$ cat src/rtl/multicycle_ctrl.sv
// multicycle_ctrl: multicycle RV32 subset control FSM (IF/ID/EX/MEM/WB/TRAP)
// Ports: clk, rst (async, active-high); inst, imem_ack, mem_ready, br_taken in;
//   imem_req, ir_we, pc_we, reg_we, mem_we, mem_re, npc_sel strobes; alu_op,
//   alu_asel, alu_bsel, wb_sel, immgen_op decode; state, sticky fault, instret.
// Macro MEM_HANDSHAKE_EN: MEM waits on mem_ready with a MEM_TIMEOUT bus-fault
//   watchdog; when undefined MEM is a single cycle and mem_ready is ignored.
module multicycle_ctrl #(
    parameter int MEM_TIMEOUT = 15
) (
    input  logic        clk,
    input  logic        rst,
    input  logic [31:0] inst,
    input  logic        imem_ack,
    input  logic        mem_ready,
    input  logic        br_taken,
    output logic        imem_req,
    output logic        ir_we,
    output logic        pc_we,
    output logic        reg_we,
    output logic        mem_we,
    output logic        mem_re,
    output logic [3:0]  alu_op,
    output logic [1:0]  alu_asel,
    output logic [1:0]  alu_bsel,
    output logic [1:0]  wb_sel,
    output logic        npc_sel,
    output logic [2:0]  immgen_op,
    output logic [2:0]  state,
    output logic        fault,
    output logic [31:0] instret
);
    typedef enum logic [2:0] {
        S_IF = 3'd0, S_ID = 3'd1, S_EX = 3'd2, S_MEM = 3'd3, S_WB = 3'd4, S_TRAP = 3'd7
    } state_t;

    state_t st, nx;
    logic [2:0] f3;
    logic is_r, is_i, is_ld, is_st, is_br, is_jal, legal, dec_on, alt;
    logic mem_done, mem_tout;
    logic [3:0] op_raw;
    logic unused_bits;

    assign state = st;
    assign f3 = inst[14:12];
    assign is_r = inst[6:0] == 7'b0110011;
    assign is_i = inst[6:0] == 7'b0010011;
    assign is_ld = inst[6:0] == 7'b0000011;
    assign is_st = inst[6:0] == 7'b0100011;
    assign is_br = inst[6:0] == 7'b1100011;
    assign is_jal = inst[6:0] == 7'b1101111;
    assign legal = is_r | is_i | is_ld | is_st | is_br | is_jal;
    assign dec_on = legal && (st == S_ID || st == S_EX || st == S_MEM || st == S_WB);
    // inst[30] selects sub/sra; immediate ALU ops only honour it for shifts
    assign alt = inst[30] & (is_r | f3 == 3'b101);
    assign unused_bits = ^{inst[31], inst[29:15], inst[11:7]};

    always_comb begin
        case (f3)
            3'b000:  op_raw = {3'b000, alt};
            3'b001:  op_raw = 4'b0111;
            3'b010:  op_raw = 4'b0101;
            3'b011:  op_raw = 4'b0110;
            3'b100:  op_raw = 4'b0100;
            3'b101:  op_raw = {3'b100, alt};
            3'b110:  op_raw = 4'b0011;
            default: op_raw = 4'b0010;
        endcase
    end

    assign alu_op = (dec_on && (is_r || is_i)) ? op_raw : 4'b0000;
    assign alu_asel = !dec_on ? 2'b00 : (is_jal || is_br) ? 2'b10 : 2'b01;
    assign alu_bsel = !dec_on ? 2'b00 : is_r ? 2'b01 : 2'b10;
    assign wb_sel = !dec_on ? 2'b00 : is_ld ? 2'b10 : is_jal ? 2'b11 : 2'b01;
    assign immgen_op = !dec_on ? 3'b000 : is_r ? 3'b000 : is_st ? 3'b010 :
                       is_br ? 3'b011 : is_jal ? 3'b100 : 3'b001;

`ifdef MEM_HANDSHAKE_EN
    logic [3:0] wcnt;
    assign mem_done = mem_ready;
    // the cycle that would make the wait count reach MEM_TIMEOUT faults instead
    assign mem_tout = !mem_ready && wcnt == 4'(MEM_TIMEOUT - 1);

    always_ff @(posedge clk or posedge rst) begin
        if (rst)
            wcnt <= 4'd0;
        else
            wcnt <= (st == S_MEM && !mem_ready) ? wcnt + 4'd1 : 4'd0;
    end
`else
    logic unused_ready;
    assign unused_ready = mem_ready;
    assign mem_done = 1'b1;
    assign mem_tout = 1'b0;
`endif

    always_comb begin
        nx = st;
        imem_req = 1'b0;
        ir_we = 1'b0;
        pc_we = 1'b0;
        reg_we = 1'b0;
        mem_we = 1'b0;
        mem_re = 1'b0;
        npc_sel = 1'b0;
        case (st)
            S_IF: begin
                // reset parks the FSM in IF, so only the fetch strobes need masking
                imem_req = !rst;
                ir_we = imem_ack & !rst;
                nx = imem_ack ? S_ID : S_IF;
            end
            S_ID: nx = legal ? S_EX : S_TRAP;
            S_EX: begin
                pc_we = is_br;
                npc_sel = is_br & br_taken;
                nx = (is_ld || is_st) ? S_MEM : is_br ? S_IF : S_WB;
            end
            S_MEM: begin
                mem_re = is_ld;
                mem_we = is_st;
                pc_we = is_st & mem_done;
                nx = mem_done ? (is_ld ? S_WB : S_IF) : mem_tout ? S_TRAP : S_MEM;
            end
            S_WB: begin
                reg_we = 1'b1;
                pc_we = 1'b1;
                npc_sel = is_jal;
                nx = S_IF;
            end
            S_TRAP: nx = S_TRAP;
            default: nx = S_IF;
        endcase
    end

    always_ff @(posedge clk or posedge rst) begin
        if (rst) begin
            st <= S_IF;
            fault <= 1'b0;
            instret <= 32'd0;
        end else begin
            st <= nx;
            fault <= fault | (nx == S_TRAP);
            if (pc_we)
                instret <= instret + 32'd1;
        end
    end
endmodule

$ cat config.mk
export PLATFORM = asap7
export DESIGN_NAME = multicycle_ctrl
export DESIGN_NICKNAME = d
export VERILOG_FILES = /design/src/rtl/multicycle_ctrl.sv
export SDC_FILE = /design/constraint.sdc
export NUM_CORES = 1
export LEC_CHECK = 0
export BUFFER_PORTS_ARGS = -buffer_cell BUFx4_ASAP7_75t_R
export CELL_PAD_IN_SITES_DETAIL_PLACEMENT = 1
export CELL_PAD_IN_SITES_GLOBAL_PLACEMENT = 1
export CORE_ASPECT_RATIO = 0.8
export CORE_UTILIZATION = 42
export CORNER = BC
export CTS_CLUSTER_SIZE = 24
export DETAILED_ROUTE_END_ITERATION = 10
export PLACE_DENSITY_LB_ADDON = 0.1
export SLEW_MARGIN = 20
export SYNTH_ARGS = -nofsm -noshare
export SYNTH_HDL_FRONTEND = slang
export SYNTH_SLANG_ARGS = --single-unit
$ cat constraint.sdc
# times in ps, capacitances in fF
create_clock -name clk -period 565 [get_ports clk]
set_input_delay 84.75 -clock clk [delete_from_list [all_inputs] [get_ports clk]]
set_output_delay 84.75 -clock clk [all_outputs]
set_load 2 [all_outputs]
# Word level (Yosys, flattened, before mapping)
# Cells that the tools add are included.
# classes
bitwise_logic	10
reduce_logical	11
n_addsub	1
n_mux	27
n_eq_ne	18
# ops
cell	count
$add 32x1->32 const B	1
$pmux 4 s7	1
$mux 3	9
$eq 3x3->1 const B	6
$pmux 3 s5	1
$eq 7x6->1 const B	2
$eq 7x7->1 const B	2
$mux 2	7
$eq 3x2->1 const B	4
$eq 7x2->1 const B	1
$eq 7x5->1 const B	1
$or 1x1->1	7
$eq 3x1->1 const B	2
$logic_not 3->1	2
$logic_or 1x1->1	6
$mux 1	6
$mux 4	1
$and 1x1->1	3
$pmux 1 s3	1
$logic_and 1x1->1	2
$pmux 1 s2	1
$logic_not 1->1	1
# totals
input_bits	37
output_inout_bits	56
elab_cells	70
ff_bits	36

# Depth between registers and ports, before layout
# Gate-level depths: netlist of run 1.
# logic_depth
depth_word	10
depth_mapped	7
ltp_nobuf	5

# Worst setup path after synthesis of run 1
# OpenSTA, ideal clock, no wires.
# synth_timing
path_kind	input -> output
from	input port rst
to	output port ir_we
cell_stages	3
arrival_time_ps	221.9
slack_ps	258.4
t_required_ps	480.2
n_path_buf	0
path_cell_list	INVx1 > AND4x1 > AND2x2
# synth_via
elab_chain_len	3
# synth_lines
element	line_no	rtl
from (decl)	11	input logic rst,
$logic_not 1->1 (no source line)	-	
$and 1x1->1	109	ir_we = imem_ack & !rst;
$mux 1	105	case (st)
to (decl)	17	output logic ir_we,
# Every way passes these cells.

# Worst setup path after layout of run 1
# layout_timing
from	register st[0], in the netlist state[0]
to	output port immgen_op[2]
# layout_via
elab_chain_len	6
elab_cells_between_ends	9
classes_between	4 x eq/ne; 1 x mux; 4 x reduce/logical
# layout_lines
element	line_no	rtl
from (decl)	36	state_t st, nx;
from (signal assigned)	141	st <= nx;
$eq 3x1->1 / $eq 3x2->1 (equally long branches)	52	assign dec_on = legal && (st == S_ID || st == S_EX || st == S_MEM || st == S_WB);
$logic_or 1x1->1 (2 in a row)	52	
$logic_or 1x1->1 *	52	
$logic_and 1x1->1 *	52	
$mux 3 *	74	assign immgen_op = !dec_on ? 3'b000 : is_r ? 3'b000 : is_st ? 3'b010 :
to (decl)	27	output logic [2:0] immgen_op,
# Mark *: on every way between the ends. The rest lies on a longest branch, timed or not.

==> flow_summary.json, run 1 <==
{
  "outcome": "complete, no violations",
  "max_freq_mhz": 3010,
  "avgViaCountPerCell": 6.21,
  "fin_crit_ps": 333,
  "grt.total_usage_pct": 7.26,
  "ir_drop_mv": 1.64,
  "slowest_delay_ps": 70,
  "layout-drive-gt1-share_pct": 36.5,
  "grt_pass1_wl_um": 1130,
  "drv_cap": 0,
  "std_cell_rows": 29,
  "path_cells": "NAND2x1 > XNOR2x2 > AND4x1 > OA21x2 > AND2x2 > BUFx4",
  "n_fill_cell": 567,
  "cpMaxStageDelayCell": "DFFASRHQNx1",
  "synth-xor-area-share_pct": 16.4,
  "cts_hold_buffers": 0,
  "hold_depth": 2,
  "clock_path_buffers": 2,
  "synth_top_area_share_pct": 41.5,
  "finClkSkew_ps": 3.90,
  "p_leak_uw": 0.0247,
  "post_synth_and_or_nand_nor_area_fraction_pct": 27.0,
  "placed_cells": 393,
  "setup_viol": 0,
  "multiInputGateArea_um2": 16.4,
  "area_growth_pct": 31.9,
  "post_drt_wl_per_cell_um": 1.71,
  "cts_tree": "done",
  "p_per_area_nw_per_um2": 7100,
  "synth_comb_area_leader": "simple AND/OR/NAND/NOR gates",
  "crit_path_max_fanout": 10,
  "synth-seq-cells": 36,
  "synth-main-ff-cell": "DFFASRHQNx1",
  "dieHeight_um": 9.92,
  "instances_no_fill": 400,
  "grt_start_max_net_pins": 38,
  "cts-root-buf": "BUFx2",
  "initial_core_util_pct": 42.8,
  "cts_setup_buffers": 0,
  "r2r_cells": 5,
  "hold_viol": 0,
  "grt_overflow": 0,
  "cts_sinks": 36,
  "cp.buffers_inverters": 1,
  "ys.warnings.count": 1,
  "yosysUniqueCellTypes": 25,
  "io_buffers": 70,
  "synthArstFlopShare_pct": 100,
  "avgSynthCellArea_um2": 0.138,
  "utilization_pct": 56.4,
  "ff_latch_area_um2": 13.6,
  "stdcell_area_um2": 43.4,
  "dr_total_vias": 2483,
  "cts_buffers": 5,
  "tightest_slew_ps": 116,
  "drc_errors": 0,
  "diodes": 0,
  "drv_slew": 0,
  "dp_hpwl_um": 543,
  "seq_area_frac_synth_pct": 41.5,
  "post-route-period-util_pct": 58.9,
  "min-delay-start": "instret[31]$_DFFE_PP0P_",
  "die_w_um": 11.9,
  "crit_arrival_ps": 248,
  "slew_headroom_pct": 63.8,
  "antenna_left": 0,
  "min_path_type": "reg2reg",
  "path_depth": 6,
  "critPathKind": "reg2out",
  "critical_path.top_delay_family": "simple AND/OR/NAND/NOR gates",
  "synth_fa_ha_area_share_pct": 0,
  "routed_wl_um": 685,
  "synth_cells": 238,
  "synth_commonest_cells": "45 x INVx1, 36 x DFFASRHQNx1, 25 x XNOR2x2, 16 x OR3x1, 15 x OR4x1",
  "fin_setup_tns_ps": 0,
  "drt_iter0_markers": 34,
  "die_area_um2": 118,
  "rsz0062_at_grt": "no",
  "r2r_start": "instret[1]$_DFFE_PP0P_",
  "io_pins": 93,
  "place_area_um2": 42.7,
  "first_pass_iters": 3,
  "critPathRequiredTime_ps": 480,
  "gp_congestion": 0.535,
  "synth.area.top_cells": "DFFASRHQNx1 41%, XNOR2x2 12%, INVx1 6.0%, OR4x1 4.7%, OR5x1 4.6%",
  "cts_resized": 0,
  "start_kind": "register",
  "coreArea_um2": 77.0,
  "fin_nets": 379,
  "synth.most_common_cell": "INVx1",
  "htreeDepth": 2,
  "clk_pin_slew_ps": 25,
  "syn_area_um2": 32.9,
  "synth_compound_gate_area_share_pct": 6.47,
  "crit_start": "state[0]$_DFF_PP0_",
  "cp-end-kind": "output pin",
  "first_global_vias": 2482,
  "clk_latency_ps": 38,
  "synth.largest_area_cell": "DFFASRHQNx1"
}
-- worst paths after layout --
path | endpoint | slack [ps]
worst max-delay path | immgen_op[2] | 232
worst min-delay path | instret[31]$_DFFE_PP0P_ | 42
worst max register to register | instret[30]$_DFFE_PP0P_ | 281
worst min register to register | instret[31]$_DFFE_PP0P_ | 42
max in group asynchronous | instret[7]$_DFFE_PP0P_ | 464
min in group asynchronous | instret[16]$_DFFE_PP0P_ | 74
-- layer usage --
layer	wire length (um)	track usage (%)	share of wire [%]
M5	33	2.45	4.8
M4	60	2.85	8.8
M7	0	0	0
M6	0	0	0
M2	262	16.4	38
M3	330	14.0	48
-- logic make-up after synthesis --
logic type      count (synthesis)
xor+xnor                       33
compound gates                 21
other cells                     1
simple gates                   92
buf+inv                        55
flops                          36
-- metrics by stage --
stage	hold WS, ps	power, uW	setup slack (ps)
6_report	41.9	308	232
5_1_grt	45.0	320	223
4_1_cts	42.4	311	232
3_5_place_dp	42.0	255	248
3_3_place_gp	41.6	249	218
2_1_floorplan	45.2	210	258
-- power by group --
part | leakage (uW) | switching [uW] | total, uW | internal [uW]
sequential | 0.00381 | 22.9 | 106 | 82.8
clock | 0.000489 | 30.3 | 56.5 | 26.1
combinational | 0.0204 | 68.2 | 146 | 78.0
total | 0.0247 | 122 | 308 | 187
-- cell usage in the layout (no fill, tap or decap) --
master       instances
XNOR2x2             25
BUFx12               1
OR3x1               16
OA211x2              1
NOR2x1               9
INVx1               45
OR5x1               13
AO32x1               2
OA21x2               4
OR4x1               15
TIEHIx1             36
AO21x1               9
NAND2x1              5
AND3x1               7
XNOR2x1              8
NAND3x1              1
OAI21x1              3
BUFx2                6
OR2x2                2
AOI21x1              2
AND5x1               2
BUFx10               1
BUFx3                1
AND4x1               8
AND2x2              14
DFFASRHQNx1         36
BUFx4               70
-- worst reg2reg max path, delay by kind of cell, from the launching register on --
family / cells / stage delay, ps
AND/OR/NAND/NOR: 4 / 194
flip-flops: 1 / 57
XOR/XNOR: 1 / 21
-- registers in the layout (all words and copies together), names as in the netlist --
signal and flops:
state 3, instret 32, fault 1
-- area by class of cell --
| type | instances | area share, % |
|---|---|---|
| Inverter | 45 | 4.53 |
| Tie cell | 36 | 3.63 |
| Sequential cell | 36 | 31.4 |
| Tap cell | 58 | 3.90 |
| Clock buffer | 7 | 1.54 |
| Multi-Input combinational cell | 146 | 37.8 |
| Timing Repair Buffer | 72 | 17.1 |
(Power assumes the default switching activity.)
==> inputs of run 2 (changes only) <==
--- a/config.mk
+++ b/config.mk
@@ -9,7 +9,7 @@
 export CELL_PAD_IN_SITES_DETAIL_PLACEMENT = 1
 export CELL_PAD_IN_SITES_GLOBAL_PLACEMENT = 1
 export CORE_ASPECT_RATIO = 0.8
-export CORE_UTILIZATION = 42
+export CORE_UTILIZATION = 39
 export CORNER = BC
 export CTS_CLUSTER_SIZE = 24
 export DETAILED_ROUTE_END_ITERATION = 10
==> constraint.sdc (replaced) <==
# times in ps, capacitances in fF
create_clock -name clk -period 315 [get_ports clk]
set_input_delay 47.25 -clock clk [delete_from_list [all_inputs] [get_ports clk]]
set_output_delay 47.25 -clock clk [all_outputs]
set_load 2 [all_outputs]
==> run 2 against run 1 <==
Effect of this change: critical path type unchanged; first-iteration DRC count decreased by 12%; clock power increased by 76%; clock skew decreased by 0.88 ps; non-clock buffer count increased by 1.
==> flow_summary.json, run 2 (synthesis results as in run 1) <==
{
  "outcome": "complete, no violations",
  "slew_headroom_pct": 73.1,
  "max_freq_mhz": 3360,
  "crit_arrival_ps": 250,
  "hold_viol": 0,
  "r2r_cells": 5,
  "initial_core_util_pct": 39.8,
  "ir_drop_mv": 3.14,
  "drv_cap": 0,
  "n_fill_cell": 616,
  "routed_wl_um": 698,
  "swShare_pct": 40.1,
  "largest_reg_flops": 32,
  "critPathKind": "reg2out",
  "post-route-period-util_pct": 94.4,
  "rsz0062_at_grt": "no",
  "cts_resized": 0,
  "grt.total_usage_pct": 6.99,
  "grt_pass1_wl_um": 1130,
  "final_common_cell": "BUFx4",
  "gp_congestion": 0.515,
  "power_uw": 550,
  "rrSetupSlack_ps": 52,
  "htreeDepth": 2,
  "cts_sinks": 36,
  "critPathRequiredTime_ps": 268,
  "m3WireLength_um": 320,
  "die_area_um2": 125,
  "dieHeight_um": 10.2,
  "clk_pin_slew_ps": 24,
  "crit_path_max_fanout": 10,
  "cts_hold_buffers": 0,
  "final_cell_mix": "70 x BUFx4, 45 x INVx1, 36 x DFFASRHQNx1, 36 x TIEHIx1, 25 x XNOR2x2",
  "setup_viol": 0,
  "reg2reg_to": "instret[11]$_DFFE_PP0P_",
  "finClkSkew_ps": 3.02,
  "diodes": 0,
  "std_cell_rows": 30,
  "cts_tree": "done",
  "cts_buffers": 5,
  "fin_hold_ws_ps": 38.8,
  "p_per_area_nw_per_um2": 12600,
  "tightest_slew_ps": 86.1,
  "fin_setup_tns_ps": 0,
  "internal_power_uw": 329,
  "fin_nets": 380,
  "antenna_left": 0,
  "io_buffers": 70,
  "first_global_vias": 2453,
  "p_leak_uw": 0.0247,
  "drc_errors": 0,
  "p_seq_share_pct": 34.4,
  "clk_latency_ps": 38,
  "wl_m4_um": 59,
  "fin_crit_ps": 297,
  "area_growth_pct": 32.2,
  "die_w_um": 12.3,
  "cts_setup_buffers": 0,
  "pwr-share-comb_pct": 47.5,
  "start_kind": "register",
  "m2_length_um": 279,
  "cp-end-kind": "output pin",
  "grt_overflow": 0,
  "post_drt_wl_per_cell_um": 1.73,
  "drt_iter0_markers": 30,
  "layout-drive-gt1-share_pct": 36.9,
  "cts-root-buf": "BUFx2",
  "utilization_pct": 52.6,
  "top_register": "instret",
  "first_pass_iters": 4,
  "clock_path_buffers": 2,
  "min_path_type": "in2async",
  "dr_total_vias": 2538,
  "power.switching_uw": 221,
  "drv_slew": 0,
  "grt_start_max_net_pins": 37,
  "io_pins": 93,
  "pwr-share-clk_pct": 18.1,
  "coreArea_um2": 82.7,
  "avgViaCountPerCell": 6.28,
  "dp_hpwl_um": 551,
  "r2r_start": "instret[0]$_DFFE_PP0P_"
}
==> run 2: changes by cell type in the layout (fill, tap and decap cells not counted), sizes merged <==
| cell | delta |
|---|---|
| BUF | +2 |
==> run 2: how the worst max path moves through the flow <==
| stage | from | end | slack, ps | depth (start not counted) |
|---|---|---|---|---|
| 4_1_cts | state[0]$_DFF_PP0_ | immgen_op[2] | 17 | 6 |
| 3_3_place_gp | instret[0]$_DFFE_PP0P_ | instret[11]$_DFFE_PP0P_ | 58 | 5 |
| 6_report | state[0]$_DFF_PP0_ | immgen_op[2] | 18 | 6 |
| 3_5_place_dp | instret[1]$_DFFE_PP0P_ | instret[11]$_DFFE_PP0P_ | 56 | 5 |
| 2_1_floorplan | rst | ir_we | 83 | 3 |
| 5_1_grt | state[0]$_DFF_PP0_ | immgen_op[2] | 8 | 6 |
==> run 2: critical path, stage by stage, from the launching register on <==
cell,delay [ps]
DFFASRHQNx1,69
NAND2x1,30
XNOR2x2,29
AND4x1,31
OA21x2,19
AND2x2,14
BUFx4,18
==> run 2: cell type report <==
class	count	area (um^2)	area share (%)
Timing Repair Buffer	73	7.46	17.2
Inverter	45	1.97	4.52
Tie cell	36	1.57	3.62
Tap cell	60	1.75	4.02
Multi-Input combinational cell	146	16.4	37.8
Sequential cell	36	13.6	31.4
Clock buffer	8	0.685	1.57
==> run 2: metal layers <==
| layer | share of wire, % | vias to the layer above | global-route usage [%] |
|---|---|---|---|
| M7 | 0 | - | 0 |
| M6 | 0 | 0 | 0 |
| M5 | 5.6 | 0 | 2.71 |
| M4 | 8.5 | 52 | 2.59 |
| M3 | 46 | 141 | 12.4 |
| M2 | 40 | 1384 | 16.8 |
| M1 | - | 961 | - |
==> run 2: power groups by stage <==
| stage | sequential (uW) | clock (uW) | combinational, uW |
|---|---|---|---|
| after CTS | 190 | 101 | 263 |
| after floorplan | 168 | 0 | 209 |
| after detailed placement | 194 | 0 | 262 |
| final | 189 | 99.4 | 261 |
| after global placement | 193 | 0 | 260 |
| after global routing | 193 | 106 | 273 |
==> run 2: through the flow <==
step                cells  worst slack (ps)  area, um^2
global route          404              7.93        43.5
global placement      396              58.2        42.8
floorplan             273              83.4        34.5
detailed placement    396              56.4        42.8
finish                404              17.5        43.5
CTS                   404              16.6        43.5
==> inputs of run 3 (changes only) <==
--- a/config.mk
+++ b/config.mk
@@ -5,14 +5,14 @@
 export SDC_FILE = /design/constraint.sdc
 export NUM_CORES = 1
 export LEC_CHECK = 0
-export BUFFER_PORTS_ARGS = -buffer_cell BUFx4_ASAP7_75t_R
 export CELL_PAD_IN_SITES_DETAIL_PLACEMENT = 1
 export CELL_PAD_IN_SITES_GLOBAL_PLACEMENT = 1
 export CORE_ASPECT_RATIO = 0.8
-export CORE_UTILIZATION = 39
+export CORE_UTILIZATION = 48
 export CORNER = BC
 export CTS_CLUSTER_SIZE = 24
 export DETAILED_ROUTE_END_ITERATION = 10
+export DONT_BUFFER_PORTS = 1
 export PLACE_DENSITY_LB_ADDON = 0.1
 export SLEW_MARGIN = 20
 export SYNTH_ARGS = -nofsm -noshare
==> run 3 against run 2 <==
Effect of this change: maximum frequency rose by 3.1%; critical path depth fell by 1; global-route usage rose by 1.0 points; hold slack got worse by 10 ps.
==> flow_summary.json, run 3 (synthesis results as in run 1) <==
{
  "outcome": "complete, no violations",
  "post-route-period-util_pct": 91.6,
  "antenna_left": 0,
  "die_area_um2": 106,
  "gp_congestion": 0.555,
  "dr_total_vias": 2233,
  "clk_pin_slew_ps": 25,
  "clk_latency_ps": 39,
  "cts-root-buf": "BUFx2",
  "tightest_slew_ps": 79.2,
  "min_path_type": "in2async",
  "crit_path_max_fanout": 11,
  "fin_nets": 311,
  "grt_pass1_wl_um": 1070,
  "drv_cap": 0,
  "io_buffers": 0,
  "critPathKind": "reg2out",
  "rsz0062_at_grt": "no",
  "grt_start_max_net_pins": 37,
  "drc_errors": 0,
  "std_cell_rows": 27,
  "diodes": 0,
  "stdcell_area_um2": 36.3,
  "cts_resized": 0,
  "cts_setup_buffers": 0,
  "grt_overflow": 0,
  "post_drt_wl_per_cell_um": 2.05,
  "finClkSkew_ps": 3.57,
  "final_cell_mix": "45 x INVx1, 36 x DFFASRHQNx1, 36 x TIEHIx1",
  "reg2reg_to": "instret[20]$_DFFE_PP0P_",
  "r2r_start": "instret[1]$_DFFE_PP0P_",
  "fin_crit_ps": 289,
  "htreeDepth": 2,
  "dieHeight_um": 9.41,
  "n_fill_cell": 486,
  "slew_headroom_pct": 75.2,
  "place_ws_ps": 57.4,
  "area_growth_pct": 10.4,
  "critPathRequiredTime_ps": 268,
  "r2r_cells": 5,
  "initial_core_util_pct": 49.2,
  "dp_hpwl_um": 528,
  "cts_sinks": 36,
  "avgViaCountPerCell": 6.79,
  "first_pass_iters": 4,
  "ir_drop_mv": 3.04,
  "first_global_vias": 2214,
  "cts_buffers": 5,
  "rrSetupSlack_ps": 53,
  "start_kind": "register",
  "cts_hold_buffers": 0,
  "largest_reg_flops": 32,
  "layout-drive-gt1-share_pct": 21.1,
  "coreArea_um2": 66.9,
  "setup_ws_ps": 26.3,
  "p_leak_uw": 0.0178,
  "drt_iter0_markers": 62,
  "grt.total_usage_pct": 7.99,
  "p_per_area_nw_per_um2": 13800,
  "hold_viol": 0,
  "setup_viol": 0,
  "crit_arrival_ps": 241,
  "final_common_cell": "INVx1",
  "routed_wl_um": 676,
  "drv_slew": 0,
  "cts_tree": "done",
  "place_area_um2": 35.5,
  "fin_setup_tns_ps": 0,
  "top_register": "instret",
  "power_uw": 500,
  "max_freq_mhz": 3460,
  "clock_path_buffers": 2,
  "io_pins": 93,
  "die_w_um": 11.3,
  "cp-end-kind": "output pin"
}
## run 3: changes by cell type in the layout (fill, tap and decap cells not counted), sizes merged
cell / change
BUF: -70
INV: +1
## run 3: layer usage
| layer | global-route usage (%) | vias up | wire length [um] |
|---|---|---|---|
| M7 | 0 | - | 0 |
| M6 | 0 | 0 | 0 |
| M5 | 3.13 | 0 | 41 |
| M4 | 3.91 | 55 | 75 |
| M3 | 15.0 | 141 | 308 |
| M2 | 17.3 | 1215 | 250 |
| M1 | - | 822 | - |
## run 3: per-stage QoR
| stage | util, % | hold WS [ps] | std cells |
|---|---|---|---|
| 6_report | 54.3 | 28.4 | 329 |
| 5_1_grt | 54.3 | 28.3 | 329 |
| 4_1_cts | 54.3 | 29.5 | 329 |
| 3_5_place_dp | 53.1 | 47.6 | 321 |
| 3_3_place_gp | 53.1 | 46.7 | 321 |
| 2_1_floorplan | - | 45.2 | 273 |
## run 3: worst max-delay path: stages (launching register included)
cell	delay [ps]
DFFASRHQNx1	70
NAND2x1	29
NOR2x1	21
AOI21x1	38
BUFx3	28
INVx1	12
## run 3: where the power goes
| part | internal, uW | total [uW] | switching [uW] |
|---|---|---|---|
| clock | 51.6 | 110 | 58.4 |
| combinational | 87.4 | 200 | 113 |
| sequential | 148 | 190 | 41.3 |
## run 3: worst max-delay path by stage
stage | endpoint | start | slack, ps | cells after the start
4_1_cts | pc_we | state[0]$_DFF_PP0_ | 25 | 5
3_3_place_gp | instret[20]$_DFFE_PP0P_ | instret[1]$_DFFE_PP0P_ | 59 | 5
6_report | pc_we | state[0]$_DFF_PP0_ | 26 | 5
3_5_place_dp | instret[20]$_DFFE_PP0P_ | instret[1]$_DFFE_PP0P_ | 57 | 5
2_1_floorplan | ir_we | rst | 83 | 3
5_1_grt | pc_we | state[0]$_DFF_PP0_ | 14 | 5
## run 3: area by class of cell
cell class	count	area, um^2	area share (%)
multi-input combinational	146	16.4	45.2
timing repair buffer	4	0.350	0.963
inverter	45	1.97	5.42
sequential	36	13.6	37.6
clock inverter	1	0.0729	0.201
tie	36	1.57	4.33
clock buffer	7	0.714	1.97
tap	54	1.57	4.33
